`config.mk`:
```
export PLATFORM = asap7
export DESIGN_NAME = prefix_merger
export DESIGN_NICKNAME = d
export VERILOG_FILES = /design/src/rtl/cgra_isa_pkg.sv /design/src/rtl/prefix_merger_pipe_reg.sv /design/src/rtl/prefix_merger.sv
export SDC_FILE = /design/constraint.sdc
export NUM_CORES = 1
export LEC_CHECK = 0
export BUFFER_PORTS_ARGS = -buffer_cell BUFx2_ASAP7_75t_R
export CAP_MARGIN = 20
export CELL_PAD_IN_SITES_DETAIL_PLACEMENT = 0
export CELL_PAD_IN_SITES_GLOBAL_PLACEMENT = 1
export CORE_ASPECT_RATIO = 0.9
export CORE_MARGIN = 1
export CORE_UTILIZATION = 45
export CORNER = BC
export CTS_BUF_LIST = BUFx4_ASAP7_75t_R
export CTS_CLUSTER_DIAMETER = 5
export DETAILED_ROUTE_END_ITERATION = 16
export PLACE_DENSITY_LB_ADDON = 0.1
export SLEW_MARGIN = 40
export SYNTH_ARGS = -nofsm -noshare
export SYNTH_HDL_FRONTEND = slang
export SYNTH_SLANG_ARGS = --single-unit
```
`constraint.sdc`:
```
# times in ps, capacitances in fF
create_clock -name clk -period 329 [get_ports clk]
set_input_delay 49.35 -clock clk [delete_from_list [all_inputs] [get_ports clk]]
set_output_delay 49.35 -clock clk [all_outputs]
set_load 0.5 [all_outputs]
```
`src/rtl/cgra_isa_pkg.sv`:
```
// Opcode and error-code definitions shared by the decode/dispatch slice.
package cgra_isa_pkg;

   localparam logic [2:0] OP_D0   = 3'b000;
   localparam logic [2:0] OP_D1   = 3'b001;
   localparam logic [2:0] OP_W    = 3'b010;
   localparam logic [2:0] OP_TPFX = 3'b011;
   localparam logic [2:0] OP_IPFX = 3'b100;
   localparam logic [2:0] OP_FRAG = 3'b101;

   typedef enum logic [2:0] {
      ERR_NONE       = 3'd0,
      ERR_DUP_PREFIX = 3'd1,
      ERR_OVERFLOW   = 3'd2,
      ERR_NO_FRAG    = 3'd3,
      ERR_NESTED     = 3'd4,
      ERR_ORPHAN     = 3'd5,
      ERR_BAD_OP     = 3'd6
   } err_code_e;

   // Widen the 6-bit low immediate when no I-prefix supplies the upper bits.
   function automatic logic [31:0] ext_immlo(input logic [5:0] lo, input logic sext);
      return sext ? {{26{lo[5]}}, lo} : {26'd0, lo};
   endfunction

endpackage

```
`src/rtl/prefix_merger_pipe_reg.sv`:
```
// Single output register with valid/ready hold; reloads over a same-cycle pop.
module pipe_reg #(
   parameter int W = 8
) (
   input  logic         clk,
   input  logic         rst,
   input  logic         i_load,
   input  logic         i_ready,
   input  logic [W-1:0] i_data,
   output logic         o_valid,
   output logic [W-1:0] o_data
);

   logic         r_valid;
   logic [W-1:0] r_data;

   // Load wins over pop so back-to-back traffic keeps valid high.
   always_ff @(posedge clk) begin
      if (rst) begin
         r_valid <= 1'b0;
         r_data  <= '0;
      end else if (i_load) begin
         r_valid <= 1'b1;
         r_data  <= i_data;
      end else if (i_ready) begin
         r_valid <= 1'b0;
      end
   end

   assign o_valid = r_valid;
   assign o_data  = r_data;

endmodule

```
`src/rtl/prefix_merger.sv`:
```
// Folds T/I prefix words into the following D/W word, tracks fragment
// boundaries and emits one registered merged instruction per D/W word.
module prefix_merger
   import cgra_isa_pkg::*;
#(
   parameter int NALLOC_W   = 6,
   parameter int TA_W       = 6,
   parameter bit SEXT_IMMLO = 1'b1
) (
   input  logic                  clk,
   input  logic                  rst,
   input  logic                  in_valid,
   output logic                  in_ready,
   input  logic [2:0]            in_op,
   input  logic [3:0]            in_funct,
   input  logic                  in_immab,
   input  logic [5:0]            in_immlo,
   input  logic [25:0]           in_immhi,
   input  logic [4*TA_W-1:0]     in_ta,
   input  logic [7:0]            in_tt,
   input  logic [9:0]            in_offset,
   input  logic [NALLOC_W-1:0]   in_nalloc,
   input  logic                  in_endF,
   output logic                  out_valid,
   input  logic                  out_ready,
   output logic [2:0]            out_op,
   output logic [3:0]            out_funct,
   output logic                  out_immab,
   output logic [9:0]            out_offset,
   output logic [31:0]           out_imm,
   output logic [4*TA_W-1:0]     out_ta,
   output logic [7:0]            out_tt,
   output logic                  out_has_t,
   output logic [NALLOC_W-1:0]   out_seq,
   output logic                  frag_active,
   output logic                  frag_done,
   output logic [NALLOC_W-1:0]   frag_count,
   output logic                  err,
   output logic [2:0]            err_code
);

   localparam int OW = 3 + 4 + 1 + 10 + 32 + 4*TA_W + 8 + 1 + NALLOC_W;

   logic                r_t_pend, r_i_pend;
   logic [2*TA_W-1:0]   r_t_ta;
   logic [3:0]          r_t_tt;
   logic [25:0]         r_immhi;
   logic                r_frag_active, r_frag_done, r_err;
   logic [NALLOC_W-1:0] r_nalloc, r_cnt, r_frag_count;
   err_code_e           r_err_code;

   logic                w_out_valid, w_acc, w_is_dw, w_emit;
   logic [31:0]         w_imm;
   logic [2*TA_W-1:0]   w_ta_hi;
   logic [3:0]          w_tt_hi;
   logic [OW-1:0]       w_d, w_q;
   err_code_e           w_err;

   assign in_ready = !w_out_valid || out_ready;
   assign w_acc    = in_valid && in_ready;
   assign w_is_dw  = (in_op == OP_D0) || (in_op == OP_D1) || (in_op == OP_W);
   assign w_emit   = w_acc && w_is_dw && r_frag_active && (r_cnt != r_nalloc);

   assign w_imm   = r_i_pend ? {r_immhi, in_immlo} : ext_immlo(in_immlo, SEXT_IMMLO);
   assign w_ta_hi = r_t_pend ? r_t_ta : '0;
   assign w_tt_hi = r_t_pend ? r_t_tt : 4'd0;
   assign w_d     = {in_op, in_funct, in_immab, in_offset, w_imm,
                     w_ta_hi, in_ta[2*TA_W-1:0], w_tt_hi, in_tt[3:0], r_t_pend, r_cnt};

   // Classify the accepted word; a marker's own fault outranks ORPHAN.
   always_comb begin
      w_err = ERR_NONE;
      if (w_acc) begin
         case (in_op)
            OP_TPFX: if (r_t_pend) w_err = ERR_DUP_PREFIX;
            OP_IPFX: if (r_i_pend) w_err = ERR_DUP_PREFIX;
            OP_D0, OP_D1, OP_W: begin
               if (!r_frag_active)         w_err = ERR_NO_FRAG;
               else if (r_cnt == r_nalloc) w_err = ERR_OVERFLOW;
            end
            OP_FRAG: begin
               if (!in_endF && r_frag_active)       w_err = ERR_NESTED;
               else if (in_endF && !r_frag_active)  w_err = ERR_NO_FRAG;
               else if (r_t_pend || r_i_pend)       w_err = ERR_ORPHAN;
            end
            default: w_err = ERR_BAD_OP;
         endcase
      end
   end

   // Prefix, fragment and sticky-error state.
   always_ff @(posedge clk) begin
      if (rst) begin
         r_t_pend      <= 1'b0;
         r_i_pend      <= 1'b0;
         r_t_ta        <= '0;
         r_t_tt        <= 4'd0;
         r_immhi       <= 26'd0;
         r_frag_active <= 1'b0;
         r_frag_done   <= 1'b0;
         r_frag_count  <= '0;
         r_nalloc      <= '0;
         r_cnt         <= '0;
         r_err         <= 1'b0;
         r_err_code    <= ERR_NONE;
      end else begin
         r_frag_done <= 1'b0;
         if ((w_err != ERR_NONE) && !r_err) begin
            r_err      <= 1'b1;
            r_err_code <= w_err;
         end
         if (w_acc) begin
            case (in_op)
               OP_TPFX: begin
                  r_t_pend <= 1'b1;
                  r_t_ta   <= in_ta[4*TA_W-1:2*TA_W];
                  r_t_tt   <= in_tt[7:4];
               end
               OP_IPFX: begin
                  r_i_pend <= 1'b1;
                  r_immhi  <= in_immhi;
               end
               OP_D0, OP_D1, OP_W: begin
                  r_t_pend <= 1'b0;
                  r_i_pend <= 1'b0;
                  if (w_emit) r_cnt <= r_cnt + 1'b1;
               end
               OP_FRAG: begin
                  r_t_pend <= 1'b0;
                  r_i_pend <= 1'b0;
                  if (!in_endF) begin
                     r_frag_active <= 1'b1;
                     r_nalloc      <= in_nalloc;
                     r_cnt         <= '0;
                  end else if (r_frag_active) begin
                     r_frag_active <= 1'b0;
                     r_frag_done   <= 1'b1;
                     r_frag_count  <= r_cnt;
                  end
               end
               default: ;
            endcase
         end
      end
   end

   pipe_reg #(.W(OW)) u_out (
      .clk     (clk),
      .rst     (rst),
      .i_load  (w_emit),
      .i_ready (out_ready),
      .i_data  (w_d),
      .o_valid (w_out_valid),
      .o_data  (w_q)
   );

   assign out_valid = w_out_valid;
   assign {out_op, out_funct, out_immab, out_offset, out_imm, out_ta, out_tt,
           out_has_t, out_seq} = w_q;

   assign frag_active = r_frag_active;
   assign frag_done   = r_frag_done;
   assign frag_count  = r_frag_count;
   assign err         = r_err;
   assign err_code    = r_err_code;

endmodule

```
==> impl_metrics.yaml, run 1 <==
clocking:
  post-cts-setup-buffers: 0
  clockBufferDepth: 2
  clockRootBuffer: "BUFx4"
  clk_pin_slew_ps: 21
  insertion_delay_ps: 56
  cts_max_level: 4
  ctsHoldBuffers: 0
  cts_resized: 0
  cts_buffers: 17
  cts_tree: "done"
  cts.sink_count: 158
cells_and_area:
  n_fill_cell: 1133
  ff_latch_area_sq_um: 46.1
  nets: 1008
  instances_no_fill: 1030
  area_growth_pct: 16.9
  multi_input_area_sq_um: 42.6
  drive_gt1_frac: 0.467
  diodes: 0
global_route:
  grt_pass1_wl_um: 3230
  grt_max_degree: 77
  grt_pass1_vias: 6650
  gr-total-overflow: 0
  globalRouteTotalUtil: 0.0881
setup_path:
  cp.required_ps: 376
  critical-path-max-stage-delay_ps: 56
  critPathKind: "register to register"
  cp-end-kind: "register"
  cp_slowest_cell: "DFFHQNx1"
  worstSetupStartpointType: "register"
  worstPathMaxFanout: 76
  path_cells: "XOR2x2 -> OR4x1 -> OAI21x1 -> BUFx6f -> AO21x1 -> OA211x2"
  crit_arrival_ps: 301
floorplan:
  io_pins: 196
  die_y_um: 16.0
  initial_utilization: 0.460
  die_x_um: 17.6
  die_area_sq_um: 282
  fp-row-count: 51
  core_area_sq_um: 214
hold_path:
  worstHoldPathType: "input port to register"
route:
  drc_errors: 0
  first_pass_iters: 4
  ant_nets: 0
  drt_iter0_markers: 173
  vias: 7017
  viasPerCell: 6.81
  drt-total-wl_um: 2060
  post_drt_wl_per_cell_um: 2.00
power:
  seq_power_share: 0.576
  leakage_nw: 77.3
  power.net_switching_mw: 0.342
  p_sw_frac: 0.265
  peakVddDrop_mv: 4.08
  p_int_mw: 0.949
  p_per_area_mw_per_mm2: 11200
  comb_power_share: 0.082
  clkPwrFrac: 0.342
logic_synthesis:
  synthesis.nets: 845
  yosysTopAreaCellShare: 0.468
  ys.warnings.count: 1
  syn_inst: 752
  synth_area_leader_cell: "DFFHQNx1"
  avgSynthCellArea_sq_um: 0.131
  seq_area_frac_synth: 0.468
  yosysUniqueCellTypes: 30
  netlist_area_sq_um: 98.5
  synth-seq-cells: 158
  yosys-top-cells-area: "DFFHQNx1 (47%), OA211x2 (15%), NAND2x1 (9.9%)"
timing:
  finalWorstSetupSlack_ps: 75.4
  finalCritPeriodShare: 0.771
  slew_viol_final: 0
  period_needed_ps: 254
  timing.fmax_mhz: 3940
  setup_violations: 0
  slew_headroom: 0.507
  hold_violations: 0
  rsz0062_at_grt: "no"
  tightest_slew_ps: 158
  fin_tns_setup_ps: 0
  fin_worst_skew_ps: 3.51
placed_design:
  port_buffers: 195
  dpl.hpwl_um: 1460
  routabilityCongestion: 0.550
  dp_cells: 998
  dp_worst_setup_slack_ps: 72.6
status:
  status: "complete, no violations"
flow_run:
  cap_violations: 0
[path summary, 6_finish.rpt]
path	depth (start not counted)	slack [ps]	endpoint	startpoint
worst max register to register	6	75	u_out.o_data[60]	r_cnt[3]
worst min register to register	2	43	u_out.o_data[88]	u_out.o_data[88]
worst min-delay path	2	11	r_immhi[11]	in_immhi[11]
worst max-delay path	6	75	u_out.o_data[60]	r_cnt[3]
[cell usage in the layout, fill, tap and decap left out, types with 4 or more instances in the layout]
cell type and instances:
OAI21x1 5, INVx1 115, OR3x1 25, OA21x2 9
XOR2x2 4, AOI21x1 20, AO21x1 31, BUFx4 19
DFFHQNx1 158, OA211x2 129, BUFx3 9, NAND2x1 112
NOR2x1 10, BUFx2 195, INVx4 4, OR2x2 41
[kinds of logic after synthesis]
group | share of synthesized area
XOR/XNOR | 0.00977
AO/OA/AOI/OAI | 0.240
flip-flops | 0.468
adder cells (fa/ha/maj) | 0.00266
AND/OR/NAND/NOR | 0.180
buffers and inverters | 0.100
[metal layers]
metal,track usage,vias to the layer above,wire [um]
M1,-,2808,-
M2,0.205,3678,822
M3,0.157,415,895
M4,0.0395,116,225
M5,0.0360,0,119
M6,0,0,0
M7,0,-,0
[stage by stage]
stage | hold slack, ps | cell area, sq um | utilization | power (mW)
floorplan | 40.2 | 98.5 | - | 0.846
global route | 5.68 | 115 | 0.538 | 1.33
global placement | 41.4 | 112 | 0.524 | 0.877
finish | 10.6 | 115 | 0.538 | 1.29
CTS | 8.61 | 115 | 0.538 | 1.30
detailed placement | 42.0 | 112 | 0.524 | 0.878
[registers in the layout, indices dropped and copies added, names as in the netlist]
signal / flops
u_out.o_valid: 1
r_t_tt: 4
r_nalloc: 6
err_code: 3
r_t_ta: 12
r_t_pend: 1
r_i_pend: 1
r_immhi: 26
frag_active: 1
frag_done: 1
err: 1
u_out.o_data: 89
r_cnt: 6
frag_count: 6
[cell usage after synthesis]
cell type / n
OR4x1: 2
BUFx6f: 2
INVx1: 116
OA211x2: 129
BUFx3: 5
AO32x1: 2
OA222x2: 1
AO21x1: 31
AO22x1: 3
AOI211x1: 3
NAND2x1: 112
AND2x2: 3
DFFHQNx1: 158
XOR2x2: 4
OA31x2: 2
AO221x1: 1
OR3x1: 25
NOR2x1: 10
AOI22x1: 1
NOR3x1: 1
OR2x2: 41
NAND3x1: 1
MAJx2: 2
AOI21x1: 20
OA21x2: 9
AND3x1: 3
OAI21x1: 5
AND4x1: 2
BUFx2: 56
XNOR2x2: 2
[cell type report]
class                      instances  share of cell area
clock buffer                      19              0.0168
clock inverter                    13             0.00987
timing repair buffer             207               0.134
inverter                         116              0.0442
sequential                       158               0.400
multi-input combinational        415               0.369
tap                              102              0.0258
[power groups by stage]
stage          clock [mW]  combinational [mW]  sequential (mW)
4_1_cts             0.448               0.106            0.744
3_5_place_dp            0               0.105            0.773
3_3_place_gp            0               0.104            0.773
6_report            0.442               0.105            0.744
2_1_floorplan           0              0.0749            0.771
5_1_grt             0.471               0.111            0.744
[critical path: cells and delay by family (launching register included)]
family	cells	cell delay (ps)
AOI/OAI and AO/OA	3	60
xor gates and xnor gates	1	28
buffers and inverters	1	22
DFF	1	56
and+or+nand+nor	1	35
(Power assumes the default switching activity.)
==> run 2: changes to the inputs <==
--- a/config.mk
+++ b/config.mk
@@ -11,7 +11,7 @@
 export CELL_PAD_IN_SITES_GLOBAL_PLACEMENT = 1
 export CORE_ASPECT_RATIO = 0.9
 export CORE_MARGIN = 1
-export CORE_UTILIZATION = 45
+export CORE_UTILIZATION = 43
 export CORNER = BC
 export CTS_BUF_LIST = BUFx4_ASAP7_75t_R
 export CTS_CLUSTER_DIAMETER = 5
==> constraint.sdc (replaced) <==
# times in ps, capacitances in fF
create_clock -name clk -period 260 [get_ports clk]
set_input_delay 39 -clock clk [delete_from_list [all_inputs] [get_ports clk]]
set_output_delay 39 -clock clk [all_outputs]
set_load 0.5 [all_outputs]
==> run 2 against run 1 <==
  * Final cell count up 5.3%
  * Clock power grew 19%
  * Maximum frequency increased by 12%
  * Critical path type unchanged
  * Routed wire length rose by 2.7%
  * Setup slack got worse by 43 ps
  * Combinational power grew 43%
  * Die area is 4.1% higher
==> impl_metrics.yaml, run 2 (synthesis results as in run 1) <==
floorplan:
  die_x_um: 18.0
  fp-row-count: 52
  die_area_sq_um: 294
  io_pins: 196
  core_area_sq_um: 224
  die_y_um: 16.4
  initial_utilization: 0.441
global_route:
  use_m3: 0.155
  globalRouteTotalUtil: 0.0868
  grtUsagem4: 0.0419
  use_m2: 0.203
  busiest_layer: "M2"
  gr-total-overflow: 0
  grt_pass1_wl_um: 3310
  grt_pass1_vias: 6700
  grt_max_degree: 64
hold_path:
  worstHoldPathType: "input port to register"
  hold_depth: 2
  holdPathEnd: "r_nalloc[5]"
  hp-start: "in_nalloc[5]"
clocking:
  post-cts-setup-buffers: 0
  insertion_delay_ps: 56
  clockBufferDepth: 2
  clockRootBuffer: "BUFx4"
  cts_max_level: 4
  clk_pin_slew_ps: 19
  cts.sink_count: 158
  cts_tree: "done"
  cts_buffers: 17
setup_path:
  path_cells: "XOR2x2 -> OR4x1 -> OAI21x1 -> BUFx3 -> OR2x2 -> OA211x2"
  cp-end-kind: "register"
  crit_buf_inv: 1
  r2r_slack_ps: 33
  crit_arrival_ps: 274
  cp_slowest_cell: "DFFHQNx1"
  cpLargestDelayFamily: "simple AND/OR/NAND/NOR gates"
  r2r_end: "u_out.o_data[71]"
  critical-path-max-stage-delay_ps: 53
  r2r-start: "r_cnt[0]"
  critPathKind: "register to register"
  ff2ff_path_depth: 6
  cp.required_ps: 307
  worstSetupStartpointType: "register"
  worstPathMaxFanout: 30
timing:
  setup_violations: 0
  fin_tns_setup_ps: 0
  slew_viol_final: 0
  period_needed_ps: 227
  hold_violations: 0
  hold-worst-slack_ps: 3.76
  tightest_slew_ps: 148
  timing.fmax_mhz: 4400
  rsz0062_at_grt: "no"
  fin_worst_skew_ps: 3.83
  slew_headroom: 0.539
  finalCritPeriodShare: 0.874
  finalWorstSetupSlack_ps: 32.6
cells_and_area:
  fin_area_sq_um: 119
  final_common_cell: "BUFx2"
  diodes: 0
  largest_reg_flops: 89
  area_growth_pct: 21.1
  postLayoutCoreUtil: 0.534
  nets: 1063
  layout_common_cells: "BUFx2 (242), DFFHQNx1 (158), OA211x2 (129)"
  drive_gt1_frac: 0.495
route:
  drt_iter0_markers: 139
  first_pass_iters: 4
  ant_nets: 0
  drt-total-wl_um: 2120
  drc_errors: 0
  post_drt_wl_per_cell_um: 1.95
  viasPerCell: 6.57
  vias: 7124
power:
  p_sw_frac: 0.260
  seq_power_share: 0.582
  leakage_nw: 80.5
  peakVddDrop_mv: 4.74
  power.net_switching_mw: 0.421
  p_per_area_mw_per_mm2: 13600
  comb_power_share: 0.093
  p_int_mw: 1.20
  clkPwrFrac: 0.325
placed_design:
  dpl.hpwl_um: 1500
  place_area_sq_um: 113
  routabilityCongestion: 0.548
  dp_worst_setup_slack_ps: 27.2
  port_buffers: 195
status:
  status: "complete, no violations"
flow_run:
  cap_violations: 0
run 2: cell types whose count changed in the layout (fill, tap and decap cells not counted), sizes merged:
cell  delta
BUF     +54
INV      -1
run 2: final cells by class:
| class | count | area, sq um |
|---|---|---|
| repair buffers | 262 | 19.8 |
| well taps | 104 | 3.03 |
| flip-flops and latches | 158 | 46.1 |
| clock inverters | 12 | 0.919 |
| inverters | 116 | 5.09 |
| fillers | 1173 | 104 |
| multi-input cells | 415 | 42.6 |
| clock buffers | 18 | 1.84 |
run 2: routing by layer:
layer  vias up  routed length [um]
M7           -                   0
M6           0                   0
M5           2                 101
M1        2916                   -
M3         336                 948
M2        3754                 874
M4         116                 193
run 2: power groups by stage:
stage                     clock, mW  combinational, mW  sequential, mW
after global placement            0              0.134           0.978
after CTS                     0.535              0.142           0.942
after detailed placement          0              0.135           0.978
after floorplan                   0             0.0948           0.976
after global routing          0.561              0.158           0.942
final                         0.526              0.150           0.942
run 2: worst max-delay path by stage:
stage	start	end	slack (ps)	depth (start not counted)
3_5_place_dp	in_op[2]	r_nalloc[3]	27	7
5_1_grt	r_cnt[0]	u_out.o_data[17]	28	6
3_3_place_gp	in_op[2]	r_nalloc[2]	32	7
2_1_floorplan	in_op[2]	frag_count[2]	46	7
4_1_cts	r_cnt[0]	u_out.o_data[15]	36	6
6_report	r_cnt[0]	u_out.o_data[71]	33	6
run 2: what timing repair did:
action | 4_1_cts | 5_1_grt
setup endpoints to repair | 0 | 0
hold buffers | 22 | 25
hold endpoints to repair | 22 | 25
gates resized for setup | 0 | 0
run 2: stage by stage:
step,instances,total power [mW]
after floorplan,752,1.07
after global placement,1008,1.11
after detailed placement,1008,1.11
after CTS,1060,1.62
after global routing,1085,1.66
final,1085,1.62
==> run 3: changes to the inputs <==
--- a/config.mk
+++ b/config.mk
@@ -11,13 +11,15 @@
 export CELL_PAD_IN_SITES_GLOBAL_PLACEMENT = 1
 export CORE_ASPECT_RATIO = 0.9
 export CORE_MARGIN = 1
-export CORE_UTILIZATION = 43
+export CORE_UTILIZATION = 44
 export CORNER = BC
 export CTS_BUF_LIST = BUFx4_ASAP7_75t_R
 export CTS_CLUSTER_DIAMETER = 5
 export DETAILED_ROUTE_END_ITERATION = 16
 export PLACE_DENSITY_LB_ADDON = 0.1
-export SLEW_MARGIN = 40
+export SLEW_MARGIN = 10
 export SYNTH_ARGS = -nofsm -noshare
 export SYNTH_HDL_FRONTEND = slang
+export SYNTH_HIERARCHICAL = 1
+export SYNTH_MINIMUM_KEEP_SIZE = 0
 export SYNTH_SLANG_ARGS = --single-unit
==> constraint.sdc (replaced) <==
# times in ps, capacitances in fF
create_clock -name clk -period 216 [get_ports clk]
set_input_delay 32.4 -clock clk [delete_from_list [all_inputs] [get_ports clk]]
set_output_delay 32.4 -clock clk [all_outputs]
set_load 0.5 [all_outputs]
==> run 3 against run 2 <==
  * The flow now finishes with violations (setup timing)
  * Sequential share of layout area is 3.8 points lower
  * Sequential cell count did not move
  * Synthesized cell count rose by 11%
  * Final cell count increased by 14%
  * Synthesized area up 8.6%
  * Setup slack worse by 35 ps
  * Count of clock-buffer cells in the layout rose by 1
  * Total power rose by 27%
==> impl_metrics.yaml, run 3 <==
timing:
  tightest_slew_ps: 70.1
  hold-worst-slack_ps: 4.71
  hold_violations: 0
  slew_viol_final: 0
  setup_violations: 6
  slew_headroom: 0.781
  fin_worst_skew_ps: 5.01
  finalWorstSetupSlack_ps: -2.43
  fin_tns_setup_ps: -4.94
  period_needed_ps: 218
  rsz0062_at_grt: "yes"
  timing.fmax_mhz: 4580
  finalCritPeriodShare: 1.01
logic_synthesis:
  synth_compound_area_frac: 0.202
  avgSynthCellArea_sq_um: 0.128
  synthAdderAreaFrac: 0.00245
  synth_area_leader_cell: "DFFHQNx1"
  synthesis.nets: 931
  ys.warnings.count: 33
  synth-async-reset-ratio: 0
  netlist_area_sq_um: 107
  synthSimpleGateAreaFrac: 0.243
  yosysMostFrequentCell: "DFFHQNx1"
  synth-main-ff-cell: "DFFHQNx1"
  synth_comb_area_leader: "simple AND/OR/NAND/NOR gates"
  yosysUniqueCellTypes: 32
  seq_area_frac_synth: 0.431
  syn_inst: 838
  yosys-top-cells-area: "DFFHQNx1 (43%), NOR2x1 (9.1%), OA21x2 (8.8%)"
  synth-seq-cells: 158
  yosysTopAreaCellShare: 0.431
  synth-xor-area-share: 0.0139
  synth_common_cells: "DFFHQNx1 (158), INVx1 (116), NOR2x1 (111)"
global_route:
  grt_max_degree: 47
  grt_pass1_wl_um: 3330
  globalRouteTotalUtil: 0.0824
  gr-total-overflow: 0
  grt_pass1_vias: 6948
power:
  leakage_nw: 87.3
  p_per_area_mw_per_mm2: 15600
  power_mw: 2.06
  peakVddDrop_mv: 7.70
cells_and_area:
  instances_no_fill: 1236
  fin_area_sq_um: 132
  postLayoutCoreUtil: 0.554
  final_common_cell: "BUFx2"
  largest_reg_flops: 89
  layout_common_cells: "BUFx2 (284), DFFHQNx1 (158), INVx1 (114)"
  diodes: 0
  area_growth_pct: 23.6
  drive_gt1_frac: 0.546
  nets: 1208
  n_fill_cell: 1324
status:
  violations: "setup timing"
  status: "finished with violations"
route:
  drt_iter0_markers: 130
  drt-total-wl_um: 2110
  first_pass_iters: 4
  vias: 7410
  drc_errors: 0
  wl_m4_um: 129
  wl_m2_um: 963
  post_drt_wl_per_cell_um: 1.70
  viasPerCell: 6.00
  wl_m3_um: 898
  ant_nets: 0
floorplan:
  fp-row-count: 54
  initial_utilization: 0.448
  die_y_um: 16.8
  die_area_sq_um: 310
  core_area_sq_um: 239
  die_x_um: 18.4
  io_pins: 196
setup_path:
  cp-end-kind: "register"
  ff2ff_path_depth: 7
  r2r-start: "r_nalloc[1]"
  crit_arrival_ps: 273
  cp.required_ps: 271
  critPathKind: "register to register"
  worstPathMaxFanout: 30
  worstSetupStartpointType: "register"
  cp-startpoint: "r_nalloc[1]"
placed_design:
  port_buffers: 195
  dp_cells: 1113
  dp_worst_setup_slack_ps: 3.05
  dpl.hpwl_um: 1470
  place_area_sq_um: 122
  routabilityCongestion: 0.524
clocking:
  cts_buffers: 17
  cts_tree: "done"
  cts_max_level: 4
  insertion_delay_ps: 58
  cts.sink_count: 158
  clk_pin_slew_ps: 21
  clockRootBuffer: "BUFx4"
  clockBufferDepth: 2
hold_path:
  worstHoldPathType: "input port to register"
  hold_depth: 3
  hp-start: "rst"
flow_run:
  cap_violations: 0
run 3: critical path, cell delays in order (launching register included):
cell	delay (ps)
DFFHQNx1	45
XNOR2x2	24
AND4x2	27
AO211x2	25
INVx4	13
BUFx6f	22
AND2x2	27
OA21x2	16
run 3: report_power, final:
| group | internal [mW] | leakage, nW | total (mW) | switching, mW |
|---|---|---|---|---|
| sequential | 1.12 | 26.0 | 1.13 | 0.0146 |
| clock | 0.257 | 2.50 | 0.716 | 0.458 |
| combinational | 0.112 | 58.8 | 0.210 | 0.0983 |
run 3: routing by layer:
metal  track usage  share of wire
M5          0.0316          0.054
M3           0.143           0.43
M2           0.205           0.46
M6               0              0
M4          0.0285          0.061
M7               0              0
run 3: cell families (layout without fill, tap and decap cells):
kind of cell               count (synthesis)  count (layout)
and+or+nand+nor                          294             294
adders and majority gates                  2               2
buffers and inverters                    177             467
xor gates and xnor gates                   9               9
AOI/OAI and AO/OA                        198             198
DFF                                      158             158
run 3: final timing paths:
check                           to  slack (ps)
setup / recovery   u_out/o_data[1]          -2
hold / removal         frag_active           5
setup reg to reg   u_out/o_data[1]          -2
hold reg to reg   u_out/o_data[28]          49
run 3: cell type report:
type | instances | area (sq um) | area share
clock buffer | 19 | 1.94 | 0.0147
clock inverter | 13 | 1.95 | 0.0148
tap | 108 | 3.15 | 0.0238
sequential | 158 | 46.1 | 0.348
timing repair buffer | 317 | 24.3 | 0.184
multi-input combinational | 503 | 49.5 | 0.374
inverter | 118 | 5.28 | 0.0399
run 3: repair_timing:
item | in CTS | in global routing
setup endpoints to repair | 0 | 24
resized for setup | 0 | 4
hold buffers | 86 | 3
setup buffers | 0 | 2
endpoints found under the hold margin | 88 | 3
